<file path="config.mk">
export PLATFORM = ihp-sg13g2
export DESIGN_NAME = sr_write_sequencer_flat
export DESIGN_NICKNAME = d
export VERILOG_FILES = /design/src/rtl/sr_write_sequencer_if.sv /design/src/rtl/sr_write_sequencer.sv /design/src/flat_wrapper.sv
export SDC_FILE = /design/constraint.sdc
export NUM_CORES = 1
export LEC_CHECK = 0
export BUFFER_PORTS_ARGS = -buffer_cell sg13g2_buf_4
export CAP_MARGIN = 10
export CORE_AREA = 20 20 154 157
export CTS_CLUSTER_DIAMETER = 100
export CTS_CLUSTER_SIZE = 8
export DETAILED_ROUTE_END_ITERATION = 12
export DIE_AREA = 0 0 174 177
export PLACE_DENSITY = 0.56
export SLEW_MARGIN = 40
export SYNTH_ARGS = -nofsm -noshare
export SYNTH_HDL_FRONTEND = slang
export SYNTH_SLANG_ARGS = --single-unit
</file>
<file path="constraint.sdc">
create_clock -name clk -period 2.04 [get_ports clk]
set_input_delay 0.408 -clock clk [delete_from_list [all_inputs] [get_ports clk]]
set_output_delay 0.408 -clock clk [all_outputs]
set_load 0.005 [all_outputs]
</file>
<file path="src/rtl/sr_write_sequencer_if.sv">
// Command word bus into the shift-register write sequencer: a 16-bit word
// moves on a valid/ready handshake.
interface sr_write_sequencer_if;
    logic        cmd_valid;
    logic [15:0] cmd_data;
    logic        cmd_ready;

    modport master (output cmd_valid, output cmd_data, input cmd_ready);
    modport slave  (input cmd_valid, input cmd_data, output cmd_ready);
endinterface

</file>
<file path="src/rtl/sr_write_sequencer.sv">
// Collects a frame of configuration words, replays each as a wr_en/din strobe,
// then drives a stretched start pulse, a programmable settle time and done.
module sr_write_sequencer #(
    parameter int NUM_WORDS    = 11,
    parameter int CNT_WIDTH    = 8,
    parameter int START_CYCLES = 128,
    parameter int WAIT_WIDTH   = 16
) (
    input  logic                  clk,
    input  logic                  rst,
    sr_write_sequencer_if.slave   cmd,
    input  logic                  go,
    input  logic                  abort,
    input  logic [WAIT_WIDTH-1:0] wait_cycles,
    output logic                  sr_wr_en,
    output logic [15:0]           sr_din,
    output logic                  sr_start,
    output logic                  busy,
    output logic                  done,
    output logic [CNT_WIDTH-1:0]  word_count,
    output logic                  err_underflow
);
    localparam int SC_W = $clog2(START_CYCLES + 1);
    localparam logic [CNT_WIDTH-1:0] FULL_COUNT = CNT_WIDTH'(NUM_WORDS);
    localparam logic [SC_W-1:0]      START_LAST = SC_W'(START_CYCLES - 1);

    typedef enum logic [2:0] {ST_IDLE, ST_LOAD, ST_START, ST_WAIT, ST_DONE} state_t;

    state_t                state_q, state_d;
    logic [CNT_WIDTH-1:0]  word_count_q, word_count_d;
    logic [WAIT_WIDTH-1:0] wait_cnt_q, wait_cnt_d;
    logic [SC_W-1:0]       start_cnt_q, start_cnt_d;
    logic                  sr_wr_en_q, sr_wr_en_d;
    logic [15:0]           sr_din_q, sr_din_d;
    logic                  err_q, err_d;
    logic                  sr_start_q, busy_q, done_q;
    logic                  ready_en_q;
    logic                  cmd_ready_c, accept, frame_full;

    // ready_en_q keeps cmd_ready low while reset is applied and for the
    // release edge itself, even though the state is already IDLE.
    assign frame_full  = (word_count_q == FULL_COUNT);
    assign cmd_ready_c = ready_en_q && (state_q == ST_IDLE || state_q == ST_LOAD)
                         && (word_count_q < FULL_COUNT);
    assign accept      = cmd.cmd_valid && cmd_ready_c;

    always_comb begin
        state_d      = state_q;
        word_count_d = word_count_q;
        wait_cnt_d   = wait_cnt_q;
        start_cnt_d  = start_cnt_q;
        sr_wr_en_d   = 1'b0;
        sr_din_d     = sr_din_q;
        err_d        = err_q;
        if (abort) begin
            state_d      = ST_IDLE;
            word_count_d = '0;
            wait_cnt_d   = '0;
            start_cnt_d  = '0;
        end else begin
            case (state_q)
                ST_IDLE, ST_LOAD: begin
                    if (accept) begin
                        sr_wr_en_d   = 1'b1;
                        sr_din_d     = cmd.cmd_data;
                        word_count_d = word_count_q + 1'b1;
                        state_d      = ST_LOAD;
                    end
                    // Judged on the pre-accept count; a full frame never accepts.
                    if (go) begin
                        if (frame_full) begin
                            state_d     = ST_START;
                            wait_cnt_d  = wait_cycles;
                            start_cnt_d = '0;
                            err_d       = 1'b0;
                        end else begin
                            err_d = 1'b1;
                        end
                    end
                end
                ST_START: begin
                    if (start_cnt_q == START_LAST) begin
                        state_d     = ST_WAIT;
                        start_cnt_d = '0;
                    end else begin
                        start_cnt_d = start_cnt_q + 1'b1;
                    end
                end
                ST_WAIT: begin
                    if (wait_cnt_q == '0) begin
                        state_d = ST_DONE;
                    end else begin
                        wait_cnt_d = wait_cnt_q - 1'b1;
                    end
                end
                ST_DONE: begin
                    word_count_d = '0;
                    state_d      = ST_IDLE;
                end
                default: state_d = ST_IDLE;
            endcase
        end
    end

    // Status outputs are decoded from the next state so they come straight off flops.
    always_ff @(posedge clk or posedge rst) begin
        if (rst) begin
            state_q      <= ST_IDLE;
            word_count_q <= '0;
            wait_cnt_q   <= '0;
            start_cnt_q  <= '0;
            sr_wr_en_q   <= 1'b0;
            sr_din_q     <= '0;
            err_q        <= 1'b0;
            sr_start_q   <= 1'b0;
            busy_q       <= 1'b0;
            done_q       <= 1'b0;
            ready_en_q   <= 1'b0;
        end else begin
            state_q      <= state_d;
            word_count_q <= word_count_d;
            wait_cnt_q   <= wait_cnt_d;
            start_cnt_q  <= start_cnt_d;
            sr_wr_en_q   <= sr_wr_en_d;
            sr_din_q     <= sr_din_d;
            err_q        <= err_d;
            sr_start_q   <= (state_d == ST_START);
            busy_q       <= (state_d == ST_START) || (state_d == ST_WAIT) || (state_d == ST_DONE);
            done_q       <= (state_d == ST_DONE);
            ready_en_q   <= 1'b1;
        end
    end

    assign cmd.cmd_ready  = cmd_ready_c;
    assign sr_wr_en       = sr_wr_en_q;
    assign sr_din         = sr_din_q;
    assign sr_start       = sr_start_q;
    assign busy           = busy_q;
    assign done           = done_q;
    assign word_count     = word_count_q;
    assign err_underflow  = err_q;
endmodule
</file>
<file path="src/flat_wrapper.sv">
// flat-port wrapper written by rule: the top's interface ports become plain ports
module sr_write_sequencer_flat 
#(
    parameter int NUM_WORDS    = 11,
    parameter int CNT_WIDTH    = 8,
    parameter int START_CYCLES = 128,
    parameter int WAIT_WIDTH   = 16
)
  (clk, rst, go, abort, wait_cycles, sr_wr_en, sr_din, sr_start, busy, done, word_count, err_underflow, cmd_cmd_valid, cmd_cmd_data, cmd_cmd_ready);
  sr_write_sequencer_if cmd_i ();
  input  logic clk;
  input  logic rst;
  input  logic go;
  input  logic abort;
  input  logic [WAIT_WIDTH-1:0] wait_cycles;
  output logic sr_wr_en;
  output logic [15:0] sr_din;
  output logic sr_start;
  output logic busy;
  output logic done;
  output logic [CNT_WIDTH-1:0] word_count;
  output logic err_underflow;
  input wire logic [$bits(cmd_i.cmd_valid)-1:0] cmd_cmd_valid;
  input wire logic [$bits(cmd_i.cmd_data)-1:0] cmd_cmd_data;
  output wire logic [$bits(cmd_i.cmd_ready)-1:0] cmd_cmd_ready;
  assign cmd_i.cmd_valid = cmd_cmd_valid;
  assign cmd_i.cmd_data = cmd_cmd_data;
  assign cmd_cmd_ready = cmd_i.cmd_ready;
  sr_write_sequencer #(.NUM_WORDS(NUM_WORDS), .CNT_WIDTH(CNT_WIDTH), .START_CYCLES(START_CYCLES), .WAIT_WIDTH(WAIT_WIDTH)) u_core (.clk(clk), .rst(rst), .cmd(cmd_i), .go(go), .abort(abort), .wait_cycles(wait_cycles), .sr_wr_en(sr_wr_en), .sr_din(sr_din), .sr_start(sr_start), .busy(busy), .done(done), .word_count(word_count), .err_underflow(err_underflow));
endmodule
</file>
<file path="ihp-sg13g2_excerpts/config.mk">
# From ihp-sg13g2/config.mk (excerpt)
# A value set with ?= is a default, which the design's own settings replace.
export DONT_USE_CELLS += \
sg13g2_lgcp_1 \
sg13g2_sighold \
sg13g2_slgcp_1 \
sg13g2_dfrbp_2
export MIN_ROUTING_LAYER    ?= Metal2
export MAX_ROUTING_LAYER    ?= Metal5
</file>
<file path="ihp-sg13g2_excerpts/tech.lef">
# From ihp-sg13g2/lef/sg13g2_tech.lef (excerpt)
LAYER Metal1
  TYPE ROUTING ;
  DIRECTION HORIZONTAL ;
  PITCH 0.42 ;
  WIDTH 0.16 ;
END Metal1
LAYER Metal2
  TYPE ROUTING ;
  DIRECTION VERTICAL ;
  PITCH 0.48 ;
  WIDTH 0.20 ;
END Metal2
LAYER Metal3
  TYPE ROUTING ;
  DIRECTION HORIZONTAL ;
  PITCH 0.42 ;
  WIDTH 0.20 ;
END Metal3
LAYER Metal4
  TYPE ROUTING ;
  DIRECTION VERTICAL ;
  PITCH 0.48 ;
  WIDTH 0.20 ;
END Metal4
LAYER Metal5
  TYPE ROUTING ;
  DIRECTION HORIZONTAL ;
  PITCH 0.42 ;
  WIDTH 0.20 ;
END Metal5
# From ihp-sg13g2/lef/sg13g2_stdcell.lef (excerpt)
SITE CoreSite
  CLASS CORE ;
  SIZE 0.48 BY 3.78 ;
END CoreSite
</file>
<file path="ihp-sg13g2_excerpts/setRC.tcl">
# From ihp-sg13g2/setRC.tcl (excerpt)
# Resistance in kohm and capacitance in pF, per um of wire. Final timing uses extracted values instead.
set_layer_rc -layer Metal2 -resistance 2.53519E-03 -capacitance 1.69121E-04
set_layer_rc -layer Metal3 -resistance 1.54329E-03 -capacitance 1.82832E-04
set_layer_rc -layer Metal4 -resistance 6.31424E-04 -capacitance 1.66454E-04
set_layer_rc -layer Metal5 -resistance 6.84051E-04 -capacitance 8.57431E-05
set_wire_rc -signal -resistance 2.07259E-03 -capacitance 1.73072E-04
set_wire_rc -clock -resistance 2.48603E-03 -capacitance 1.44812E-04
</file>
<file path="ihp-sg13g2_excerpts/cells.lib">
/* Excerpt of the cell library that the flow read, with its values unchanged. It holds, for a
   selection of cell families, the type with the most instances after synthesis of run 1. Some cells
   of the worst setup path after layout of run 1 are included. Some of that path's arcs have their
   delay table, in full. Of an arc's conditions, only those that set its delay on the path are kept.
   Everything else is left out. */
/* ihp-sg13g2/lib/sg13g2_stdcell_typ_1p20V_25C.lib */
library (sg13g2_stdcell_typ_1p20V_25C) {
  delay_model : table_lookup;
  capacitive_load_unit (1,pf);
  leakage_power_unit : "1pW";
  time_unit : "1ns";
  voltage_unit : "1V";
  input_threshold_pct_fall : 50;
  input_threshold_pct_rise : 50;
  nom_temperature : 25;
  nom_voltage : 1.2;
  output_threshold_pct_fall : 50;
  output_threshold_pct_rise : 50;
  slew_lower_threshold_pct_fall : 20;
  slew_lower_threshold_pct_rise : 20;
  slew_upper_threshold_pct_fall : 80;
  slew_upper_threshold_pct_rise : 80;
  operating_conditions (sg13g2_stdcell_typ_1p20V_25C) {
    process : 1;
    temperature : 25;
    voltage : 1.2;
  }
  lu_table_template (TIMING_DELAY_7x7ds1) {
    variable_1 : input_net_transition;
    variable_2 : total_output_net_capacitance;
  }
  cell (sg13g2_a21oi_1) {
    area : 9.072;
    cell_leakage_power : 114.477;
    pin (Y) {
      direction : "output";
      function : "!((A1*A2)+B1)";
      max_capacitance : 0.3;
    }
    pin (A1) {
      direction : "input";
      capacitance : 0.00301392;
    }
    pin (A2) {
      direction : "input";
      capacitance : 0.00304949;
    }
    pin (B1) {
      direction : "input";
      capacitance : 0.00287829;
    }
  }
  cell (sg13g2_dfrbpq_1) {
    area : 48.9888;
    cell_leakage_power : 510.516;
    pin (Q) {
      direction : "output";
      function : "IQ";
      max_capacitance : 0.3;
    }
    pin (CLK) {
      direction : "input";
      capacitance : 0.00276968;
    }
    pin (D) {
      direction : "input";
      capacitance : 0.00141962;
    }
    pin (RESET_B) {
      direction : "input";
      capacitance : 0.00508666;
    }
    ff (IQ,IQN) {
      clear : "RESET_B'";
      clocked_on : "CLK";
      next_state : "D";
    }
  }
  cell (sg13g2_mux2_1) {
    area : 18.144;
    cell_leakage_power : 246.339;
    pin (X) {
      direction : "output";
      function : "(!S*A0)+(S*A1)";
      max_capacitance : 0.3;
      timing () {
        related_pin : "S";
        timing_sense : negative_unate;
        timing_type : combinational;
        when : "(A0 * !A1)";
        cell_rise (TIMING_DELAY_7x7ds1) {
          index_1 ("0.0186, 0.0966, 0.174, 0.3294, 0.6408, 1.263, 2.5074");
          index_2 ("0.001, 0.0234, 0.039, 0.0648, 0.108, 0.18, 0.3");
          values ( \
            "0.115562, 0.184804, 0.228487, 0.300162, 0.420002, 0.619189, 0.950864", \
            "0.148863, 0.218209, 0.261906, 0.333675, 0.453421, 0.652689, 0.984593", \
            "0.169573, 0.238893, 0.282511, 0.354227, 0.473924, 0.673092, 1.00505", \
            "0.198968, 0.268352, 0.312032, 0.383808, 0.503451, 0.702602, 1.03451", \
            "0.239616, 0.309238, 0.352924, 0.424786, 0.544443, 0.743686, 1.07545", \
            "0.291374, 0.361519, 0.405289, 0.477068, 0.596893, 0.796155, 1.12786", \
            "0.354329, 0.426147, 0.46997, 0.541779, 0.661602, 0.861093, 1.19323" \
          );
        }
      }
    }
    pin (A0) {
      direction : "input";
      capacitance : 0.00278055;
    }
    pin (A1) {
      direction : "input";
      capacitance : 0.00288461;
    }
    pin (S) {
      direction : "input";
      capacitance : 0.00505031;
    }
  }
  cell (sg13g2_nor2_1) {
    area : 7.2576;
    cell_leakage_power : 82.9235;
    pin (Y) {
      direction : "output";
      function : "!(A+B)";
      max_capacitance : 0.3;
    }
    pin (A) {
      direction : "input";
      capacitance : 0.00304068;
    }
    pin (B) {
      direction : "input";
      capacitance : 0.00291906;
    }
  }
  cell (sg13g2_o21ai_1) {
    area : 9.072;
    cell_leakage_power : 126.64;
    pin (Y) {
      direction : "output";
      function : "!((A1+A2)*B1)";
      max_capacitance : 0.3;
    }
    pin (A1) {
      direction : "input";
      capacitance : 0.00337155;
    }
    pin (A2) {
      direction : "input";
      capacitance : 0.0033406;
    }
    pin (B1) {
      direction : "input";
      capacitance : 0.00320963;
    }
  }
  cell (sg13g2_or4_1) {
    area : 14.5152;
    pin (X) {
      direction : "output";
      function : "(A+B+C+D)";
      max_capacitance : 0.3;
      timing () {
        related_pin : "A";
        timing_sense : positive_unate;
        timing_type : combinational;
        cell_fall (TIMING_DELAY_7x7ds1) {
          index_1 ("0.0186, 0.0966, 0.174, 0.3294, 0.6408, 1.263, 2.5074");
          index_2 ("0.001, 0.0234, 0.039, 0.0648, 0.108, 0.18, 0.3");
          values ( \
            "0.186325, 0.273292, 0.314355, 0.376627, 0.47518, 0.635858, 0.90263", \
            "0.21251, 0.299456, 0.341238, 0.403, 0.501472, 0.662333, 0.928837", \
            "0.231399, 0.318971, 0.360401, 0.422785, 0.520952, 0.681753, 0.948369", \
            "0.259576, 0.349301, 0.391453, 0.454151, 0.552887, 0.713769, 0.980452", \
            "0.297874, 0.392412, 0.436033, 0.500334, 0.599201, 0.760749, 1.0277", \
            "0.342544, 0.448359, 0.494647, 0.560988, 0.661532, 0.823234, 1.09098", \
            "0.390952, 0.517973, 0.570618, 0.642783, 0.748923, 0.912335, 1.18113" \
          );
        }
      }
    }
    pin (A) {
      direction : "input";
      capacitance : 0.00258785;
    }
    pin (B) {
      direction : "input";
      capacitance : 0.00249715;
    }
    pin (C) {
      direction : "input";
      capacitance : 0.00246439;
    }
    pin (D) {
      direction : "input";
      capacitance : 0.00238229;
    }
  }
}
</file>
Word level (Yosys, flattened, before mapping)
Cells that the tools add are included.
- register bits: 57
- input bits: 37
- output and inout bits: 30
- logic and storage cells: 70
- $add $sub $neg: 3
- order comparisons: 1
- equal/unequal tests: 13
- muxes and demuxes: 24
- bitwise operators: 1
- reductions and logical operators: 17
- operators with widths (kind ; count):
    16-bit 2-to-1 mux ; 4
    8-bit 2-to-1 mux ; 6
    16-bit one-hot mux with 2 select lines ; 1
    8-bit one-hot mux with 2 select lines ; 2
    3-bit 2-to-1 mux ; 6
    8-bit by 1-bit adder with 8-bit output (second input constant) ; 2
    16-bit zero test ; 1
    16-bit by 1-bit subtractor with 16-bit output (second input constant) ; 1
    3-bit by 2-bit == test with 1-bit output (second input constant) ; 4
    3-bit one-hot mux with 3 select lines ; 1
    3-bit AND reduction ; 3
    3-bit nonzero test ; 3
    8-bit by 4-bit == test with 1-bit output (second input constant) ; 1
    8-bit by 7-bit == test with 1-bit output (second input constant) ; 1
    8-bit by 4-bit less-than comparator with 1-bit output (second input constant) ; 1
    3-bit == test (second input constant) ; 2
    3-bit by 2-bit inequality test with 1-bit output (second input constant) ; 2
    3-bit inequality test (second input constant) ; 2
    1-bit 2-to-1 mux ; 4
    4-bit AND reduction ; 1
    3-bit by 1-bit == test with 1-bit output (second input constant) ; 1
    1-bit logical AND ; 3
    3-bit zero test ; 1
    1-bit logical OR ; 3
    3 further kinds ; 3

Longest topological paths before layout
Gate-level depths: netlist of run 1.
- word-level depth: 13
- gate-level depth with buffers: 8
- depth with buffers taken out: 5

Worst setup path before layout of run 1
OpenSTA, ideal clock, no wires.
- path kind: input port to flip-flop
- from: input go
- to: register u_core.wait_cnt_q[0]
- setup time: 138 ps
- arrival: 1277 ps
- data required time: 1902 ps
- slack: 625 ps
- cell stages on the path: 6
- buffers on the path: 1
- cells stage by stage: nand4_1 > nor4_2 > a21o_2 > buf_8 > o21ai_1 > a221oi_1
- cells in the longest elaborated chain, start to end: 2
- ends and longest elaborated chain (element ; RTL line ; text):
    from (decl) ; flat_wrapper.sv:13 ; input logic go;
    3-bit inequality test (no line) ; -- ;
    4-bit AND reduction (no line) ; -- ;
    to (signal assigned) ; sr_write_sequencer.sv:122 ; wait_cnt_q <= wait_cnt_d;
    to (decl) ; sr_write_sequencer.sv:31 ; logic [WAIT_WIDTH-1:0] wait_cnt_q, wait_cnt_d;
Every way passes these cells.
A chain may end at the register's enable or synchronous reset.

Worst setup path after layout of run 1
- from: register u_core.word_count_q[4], in the netlist u_core.word_count[4]
- to: register u_core.sr_din_q[4], in the netlist u_core.sr_din[4]
- cells in the longest elaborated chain, start to end: 4
- ends and longest elaborated chain (element ; RTL line ; text):
    from (decl) ; sr_write_sequencer.sv:30 ; logic [CNT_WIDTH-1:0] word_count_q, word_count_d;
    from (signal assigned) ; sr_write_sequencer.sv:121 ; word_count_q <= word_count_d;
    8-bit by 4-bit less-than comparator with 1-bit output ; sr_write_sequencer.sv:44 ; && (word_count_q < FULL_COUNT);
    1-bit logical AND ; sr_write_sequencer.sv:44 ;
    1-bit logical AND ; sr_write_sequencer.sv:45 ; assign accept = cmd.cmd_valid && cmd_ready_c;
    3-bit AND reduction (no line) ; -- ;
    to (signal assigned) ; sr_write_sequencer.sv:125 ; sr_din_q <= sr_din_d;
    to (decl) ; sr_write_sequencer.sv:34 ; logic [15:0] sr_din_q, sr_din_d;
Every way passes these cells.

Cells and area after synthesis of run 1, for the excerpt's cell types
- cells by type (library cell ; count ; total area (µm²)):
    dfrbpq_1 ; 56 ; 2743.4
    o21ai_1 ; 36 ; 326.6
    a21oi_1 ; 34 ; 308.4
    nor2_1 ; 23 ; 166.9
    mux2_1 ; 19 ; 344.7
    or4_1 ; 6 ; 87.1
    other types (28) ; 132 ; 1315.2
    all cells ; 306 ; 5292.3

Slew, load and delay along the final worst setup path of run 1
Loads are pin plus wire capacitance. Wire resistance can move a delay away from a plain table lookup.
- path kind: flip-flop to flip-flop
- clock arrival at the launching flip-flop: 0.2359 ns
- arcs (library cell ; arc ; edges ; wire delay to the input (ns) ; slew at the input (ns) ; fanout ; load (pF) ; cell delay (ns)):
    dfrbpq_1 ; CLK to Q ; rise to fall ; 0.0000 ; 0.0473 ; 3 ; 0.0137 ; 0.1991
    or4_1 ; A to X ; fall to fall ; 0.0001 ; 0.0502 ; 4 ; 0.0194 ; 0.2682
    or3_2 ; A to X ; fall to fall ; 0.0003 ; 0.0978 ; 5 ; 0.0177 ; 0.2278
    nand3b_1 ; A_N to Y ; fall to fall ; 0.0001 ; 0.0619 ; 8 ; 0.0434 ; 0.3508
    buf_1 ; A to X ; fall to fall ; 0.0009 ; 0.3790 ; 8 ; 0.0516 ; 0.2643
    mux2_1 ; S to X ; fall to rise ; 0.0005 ; 0.1661 ; 1 ; 0.0035 ; 0.1751
- arrival: 1.7231 ns
- data required time: 2.1632 ns
- slack: 0.4400 ns

==> impl_results.rst, run 1 <==
.. list-table::
   :header-rows: 1

   * - Metric
     - Value
   * - H-Tree Level Count
     - 3
   * - Combinational cell fraction of total power
     - 9.2%
   * - Net Sw Power
     - 0.320 mW
   * - Internal reg-to-reg setup slack
     - 0.44 ns
   * - Top-area cell type share of the netlist area
     - 51.8%
   * - Final critical delay including setup and external delays
     - 1.60 ns
   * - Antenna violations before repair
     - 0
   * - First drt pass iteration count
     - 4
   * - Flop pwr share
     - 72.7%
   * - Placed insts
     - 383
   * - Max Cap Viol
     - 0
   * - Instance count along the most critical hold path
     - 1
   * - DRC violations left
     - 0
   * - Worst setup EP type
     - register
   * - Net Sw Frac
     - 14.8%
   * - Number of vias after detailed routing
     - 2435
   * - Source of the worst register-to-register timing path
     - u_core.word_count[4]
   * - Number of top-level pins
     - 67
   * - Status
     - completed
   * - Number of standard cells after synthesis
     - 306
   * - Clock root buffer
     - buf_4
   * - Largest net degree at the start of global routing
     - 9
   * - Leakage power
     - 738 nW
   * - Antenna diodes
     - 0
   * - GRT Resource Usage Total
     - 4.99%
   * - Most used cells in the layout excluding fill and tap cells
     - buf_4, dfrbpq_1, o21ai_1, a21oi_1, buf_1
   * - Max Root-Sink Buffers
     - 2
   * - Die boundary width
     - 174 um
   * - Leading cell type in the layout, fill and taps excluded
     - buf_4
   * - Initial DRC count
     - 94
   * - Synthesized net count
     - 343
   * - Clock network fraction of total power
     - 18.1%
   * - Slew Limit Headroom
     - 77.8%
   * - Area growth syn-to-layout
     - 20.7%
   * - First-pass GRT wire length
     - 17400 um
   * - Portion of the post-synthesis area used by sequential elements
     - 51.8%
   * - Skew final
     - 0.00460 ns
   * - Post-synthesis simple-gate area fraction
     - 21.2%
   * - Largest cells by area after synthesis
     - dfrbpq_1, mux2_1, o21ai_1
   * - Cell Count, Final, Fillers Out
     - 392
   * - Port Buffer Count
     - 66
   * - Area fraction in compound gates after synthesis
     - 15.3%
   * - Post-Synthesis Mean Instance Area
     - 17.3 sq um
   * - Power Density
     - 339 nW/um^2
   * - Clock buffers created by TritonCTS
     - 9
   * - Standard-cell rows
     - 35
   * - Routed len/inst
     - 28.4 um
   * - Total of warnings raised by yosys
     - 1
   * - Final cycle utilization of the critical path
     - 78.4%
   * - Arrival time at the worst endpoint
     - 1.72 ns
   * - Detailed placement HPWL
     - 8910 um
   * - Clock tree from TritonCTS
     - built
   * - Internal portion of total power
     - 1.84 mW
   * - Final setup violating endpoints
     - 0
   * - Number of well taps
     - 0
   * - Die Footprint
     - 30800 sq um
   * - R2R Path End
     - u_core.sr_din[4]
   * - Worst-skew pair later-pin latency
     - 0.24 ns
   * - Count of hold-fix buffers inserted at cts
     - 0
   * - RePlAce Congestion
     - 0.505
   * - Type of origin of the critical path
     - register
   * - Achievable frequency
     - 625 MHz
   * - Number of instances resized during post-cts repair
     - 0
   * - Final Hold Violating Endpoints
     - 0
   * - R2R depth
     - 5
   * - Overall die height
     - 177 um
   * - Multiplexer share of the synthesized area
     - 6.51%
   * - Maximum resistive drop on vdd
     - 0.00442 V
   * - Library cells used by synthesis
     - 34
   * - Post-route design area
     - 6390 sq um
   * - Placeable core area
     - 17700 sq um
   * - GRT Residual Overflow
     - 0
   * - Via-to-Cell Ratio
     - 6.21
   * - Type of the worst setup path
     - reg2reg
   * - Net total in the final layout
     - 431
   * - Main synth FF type
     - dfrbpq_1
   * - Largest family of logic cells by synthesized area
     - simple AND/OR/NAND/NOR gates
   * - Critical hold path startpoint
     - u_core.word_count[6]
   * - Setup repair after global routing missed its margin
     - no
   * - Tightest Pin Transition
     - 0.557 ns
   * - Yosys reg bits
     - 56
   * - Starting Density
     - 30.0%
   * - Drt total wl
     - 11100 um
   * - Crit path max fanout
     - 8
   * - DRT antenna net count
     - 0
   * - Worst path required time
     - 2.16 ns
   * - HP Class
     - reg2reg
   * - Area of the mapped netlist
     - 5290 sq um
   * - Summed negative setup slack over all endpoints
     - 0 ns
   * - Dominant cell type by area after synthesis
     - dfrbpq_1
   * - Share of layout cells above drive strength 1
     - 21.7%
   * - Number of global-route vias before repair
     - 2587
   * - Setup Buffers After CTS
     - 0
   * - Worst hold path endpoint
     - u_core.word_count[6]
   * - Post-place instance area
     - 6260 sq um
   * - Synthesized-area fraction occupied by xor and xnor cells
     - 0.274%
   * - Clock slew at the register clock pins of the worst setup and hold paths
     - 0.05 ns
   * - Pins over their fanout limit
     - 0
   * - Sink count of the clock tree
     - 56
   * - Design Power
     - 2.16 mW
   * - Pins Over Slew Limit
     - 0
-- logic make-up (layout without fill, tap and decap cells) --
logic type,Yosys count,in the layout
xor+xnor,1,1
buf+inv,27,113
flops,56,56
compound gates,84,84
other cells,1,1
mux,19,19
simple gates,118,118
-- worst max-delay path by stage --
stage                               from                    to  slack, ns  depth (start not counted)
detailed placement                 abort      u_core.sr_din[4]       0.37                          5
global route        u_core.word_count[4]      u_core.sr_din[4]       0.30                          5
finish              u_core.word_count[4]      u_core.sr_din[4]       0.44                          5
floorplan                            rst           u_core.busy       0.44                          1
CTS                 u_core.word_count[4]      u_core.sr_din[4]       0.40                          5
global placement                      go  u_core.wait_cnt_q[4]       0.42                          7
-- power groups by stage --
| stage | clock network, mW | logic, mW | registers (mW) |
|---|---|---|---|
| 5_1_grt | 0.451 | 0.217 | 1.58 |
| 3_3_place_gp | 0 | 0.203 | 1.60 |
| 4_1_cts | 0.409 | 0.204 | 1.58 |
| 3_5_place_dp | 0 | 0.203 | 1.60 |
| 6_report | 0.391 | 0.199 | 1.57 |
| 2_1_floorplan | 0 | 0.0683 | 1.59 |
-- synthesized netlist by cell type (4+ instances only) --
| cell | instances |
|---|---|
| dfrbpq_1 | 56 |
| or2_1 | 5 |
| nor4_1 | 7 |
| nor2_1 | 23 |
| buf_1 | 7 |
| nor2b_1 | 9 |
| inv_1 | 12 |
| o21ai_1 | 36 |
| mux2_1 | 19 |
| and2_1 | 11 |
| nand4_1 | 4 |
| nand2_1 | 18 |
| nor3_1 | 8 |
| a21oi_1 | 34 |
| a22oi_1 | 7 |
| buf_4 | 6 |
| or4_1 | 6 |
| nand2b_1 | 6 |
| nand3_1 | 5 |
| and3_1 | 4 |
-- registers in the layout (all words and copies together) (netlist names) --
name	count
u_core.done	1
u_core.sr_start	1
u_core.wait_cnt_q	16
u_core.err_underflow	1
u_core.busy	1
u_core.word_count	8
u_core.ready_en_q	1
u_core.start_cnt_q	8
u_core.sr_wr_en	1
u_core.sr_din	16
u_core.state_q	2
-- metal layers --
metal   track usage [%]  part of all wire, %  vias up  wire, um
Metal1                -                    -     1308         -
Metal2             13.2                   57     1096      6330
Metal3             7.47                   42       26      4700
Metal4                0                 0.83        5        93
Metal5                0                 0.17        -        19
-- worst max-delay path, stage by stage (launching register included) --
cell	delay [ns]
dfrbpq_1	0.20
or4_1	0.27
or3_2	0.23
nand3b_1	0.35
buf_1	0.26
mux2_1	0.18
-- area by class of cell --
class | count | area, sq um
Clock buffer | 9 | 131
Fill cell | 1144 | 11300
Inverter | 12 | 65.3
Multi-Input combinational cell | 222 | 2290
Sequential cell | 56 | 2740
Tie cell | 1 | 7.26
Timing Repair Buffer | 92 | 1150
-- per-stage QoR --
step / hold slack (ns) / util, % / worst slack [ns]
after global routing: 0.296 / 36.2 / 0.298
after CTS: 0.298 / 36.2 / 0.400
after detailed placement: 0.282 / 35.4 / 0.368
after floorplan: 0.266 / - / 0.443
final: 0.297 / 36.2 / 0.440
after global placement: 0.279 / 35.4 / 0.416
No activity file was read; power rests on OpenSTA's default activity.
==> run 2: changes to the inputs <==
Clock period 2.04 ns to 1.55 ns, I/O delays scaled along.
==> run 2 against run 1 <==
Effect of this change:
- via count up 2.3%
- sequential power grew 32%
- sequential cell count is the same
- first-iteration DRC count fell by 8.5%
- global-route usage up 0.055 points
- final cell count rose by 2.6%
- setup slack lost 0.28 ns
- critical path depth is 2 higher
- sequential share of layout area fell by 0.70 points
- hold slack worse by 0.065 ns
==> impl_results.rst, run 2 (synthesized netlist as in run 1, its figures left out) <==
.. list-table::
   :header-rows: 1

   * - Metric
     - Value
   * - Status
     - completed (unchanged)
   * - DRT antenna net count
     - 0 (unchanged)
   * - Number of well taps
     - 0 (unchanged)
   * - Design Power
     - 2.85 mW (was 2.16 mW)
   * - Pins Over Slew Limit
     - 0 (unchanged)
   * - Achievable frequency
     - 719 MHz (was 625 MHz)
   * - Slew Limit Headroom
     - 78.7% (was 77.8%)
   * - Skew final
     - 0.00613 ns (was 0.00460 ns)
   * - Overall die height
     - 177 um (unchanged)
   * - Type of the worst setup path
     - reg2reg (unchanged)
   * - GRT Residual Overflow
     - 0 (unchanged)
   * - Metal4 usage in global routing
     - 0% (unchanged)
   * - Final critical delay including setup and external delays
     - 1.39 ns (was 1.60 ns)
   * - Detailed placement HPWL
     - 9040 um (was 8910 um)
   * - DRC violations left
     - 0 (unchanged)
   * - Sum of routed wire segments on Metal2
     - 6340 um (was 6330 um)
   * - Crit path max fanout
     - 6 (was 8)
   * - Routed len/inst
     - 28.0 um (was 28.4 um)
   * - Number of vias after detailed routing
     - 2491 (was 2435)
   * - Antenna violations before repair
     - 0 (unchanged)
   * - Total length of routed Metal4 wires
     - 154 um (was 93 um)
   * - Arrival time at the worst endpoint
     - 1.51 ns (was 1.72 ns)
   * - GRT Resource Usage Total
     - 5.05% (was 4.99%)
   * - Share of layout cells above drive strength 1
     - 22.1% (was 21.7%)
   * - Amount of wire on Metal3 after detailed routing
     - 4780 um (was 4700 um)
   * - Die boundary width
     - 174 um (unchanged)
   * - Clock root buffer
     - buf_4 (unchanged)
   * - Count of hold-fix buffers inserted at cts
     - 0 (unchanged)
   * - Tightest Pin Transition
     - 0.535 ns (was 0.557 ns)
   * - Most used cells in the layout excluding fill and tap cells
     - buf_4, dfrbpq_1, o21ai_1, a21oi_1, buf_1 (unchanged)
   * - Die Footprint
     - 30800 sq um (unchanged)
   * - Worst-skew pair later-pin latency
     - 0.24 ns (about the same)
   * - Initial DRC count
     - 86 (was 94)
   * - Internal reg-to-reg setup slack
     - 0.16 ns (was 0.44 ns)
   * - Routing usage on Metal3
     - 7.77% (was 7.47%)
   * - Number of top-level pins
     - 67 (unchanged)
   * - Final setup violating endpoints
     - 0 (unchanged)
   * - Setup repair after global routing missed its margin
     - no (unchanged)
   * - Number of global-route vias before repair
     - 2649 (was 2587)
   * - H-Tree Level Count
     - 3 (unchanged)
   * - Setup Buffers After CTS
     - 0 (unchanged)
   * - Leading cell type in the layout, fill and taps excluded
     - buf_4 (unchanged)
   * - Leakage power
     - 729 nW (was 738 nW)
   * - Placeable core area
     - 17700 sq um (unchanged)
   * - Clock slew at the register clock pins of the worst setup and hold paths
     - 0.05 ns (about the same)
   * - First drt pass iteration count
     - 4 (unchanged)
   * - Largest net degree at the start of global routing
     - 9 (unchanged)
   * - Clock buffers created by TritonCTS
     - 9 (unchanged)
   * - Summed negative setup slack over all endpoints
     - 0 ns (unchanged)
   * - Peak-usage layer in the global routing report
     - Metal2 (unchanged)
   * - RePlAce Congestion
     - 0.506 (was 0.505)
   * - Type of origin of the critical path
     - register (unchanged)
   * - Maximum resistive drop on vdd
     - 0.00286 V (was 0.00442 V)
   * - Final cycle utilization of the critical path
     - 89.8% (was 78.4%)
   * - Drt total wl
     - 11300 um (was 11100 um)
   * - Antenna diodes
     - 0 (unchanged)
   * - Sink count of the clock tree
     - 56 (unchanged)
   * - Worst setup EP type
     - register (unchanged)
   * - Worst path required time
     - 1.67 ns (was 2.16 ns)
   * - Power Density
     - 439 nW/um^2 (was 339 nW/um^2)
   * - Port Buffer Count
     - 66 (unchanged)
   * - Starting Density
     - 30.0% (unchanged)
   * - Via-to-Cell Ratio
     - 6.20 (was 6.21)
   * - Max Cap Viol
     - 0 (unchanged)
   * - Pins over their fanout limit
     - 0 (unchanged)
   * - HP Class
     - in2reg (was reg2reg)
   * - Area growth syn-to-layout
     - 22.7% (was 20.7%)
   * - Clock tree from TritonCTS
     - built (unchanged)
   * - Max Root-Sink Buffers
     - 2 (unchanged)
   * - Metal2 Resource Use GR
     - 13.1% (was 13.2%)
   * - Net total in the final layout
     - 441 (was 431)
   * - First-pass GRT wire length
     - 17700 um (was 17400 um)
   * - Standard-cell rows
     - 35 (unchanged)
   * - Number of instances resized during post-cts repair
     - 0 (unchanged)
   * - Final Hold Violating Endpoints
     - 0 (unchanged)
==> run 2: routing by layer <==
layer,vias to the layer above,part of all wire (%)
Metal5,-,0
Metal4,0,1.4
Metal3,37,42
Metal2,1127,56
Metal1,1327,-
==> run 2: cell type report <==
| class | count | area, sq um |
|---|---|---|
| clock buffer | 9 | 131 |
| timing repair buffer | 102 | 1260 |
| sequential | 56 | 2740 |
| tie | 1 | 7.26 |
| multi-input combinational | 222 | 2290 |
| fill | 1154 | 11200 |
| inverter | 12 | 65.3 |
==> run 2: critical path, stage by stage (launching register included) <==
cell and delay [ns]:
dfrbpq_1 0.24, nor4_1 0.22, nand4_1 0.17, buf_1 0.17
a21oi_2 0.11, buf_1 0.16, a22oi_1 0.10, o21ai_1 0.09
==> run 2: power by group <==
group | switching [mW] | internal (mW) | total (mW)
Clock | 0.301 | 0.214 | 0.516
Combinational | 0.0892 | 0.178 | 0.267
Sequential | 0.0324 | 2.04 | 2.07
Total | 0.422 | 2.43 | 2.85
==> run 2: worst paths after layout <==
path / cells past startpoint / end / start
max: 7 / u_core.wait_cnt_q[2] / u_core.wait_cnt_q[12]
min: 2 / u_core.word_count[1] / abort
max reg2reg: 7 / u_core.wait_cnt_q[2] / u_core.wait_cnt_q[12]
min reg2reg: 1 / u_core.word_count[7] / u_core.word_count[7]
max in group asynchronous: 4 / u_core.err_underflow / rst
min in group asynchronous: 2 / u_core.sr_din[4] / rst
==> run 2: stage by stage <==
step           instance area, sq um  util [%]  hold WS (ns)  worst slack, ns  cells
6_report                       6490      36.8         0.232            0.158    402
5_1_grt                        6490      36.8         0.205           0.0551    402
4_1_cts                        6490      36.8         0.219            0.165    402
3_5_place_dp                   6360      36.0         0.279            0.174    393
3_3_place_gp                   6360      36.0         0.280            0.185    393
2_1_floorplan                  5290         -         0.266           0.0507    306
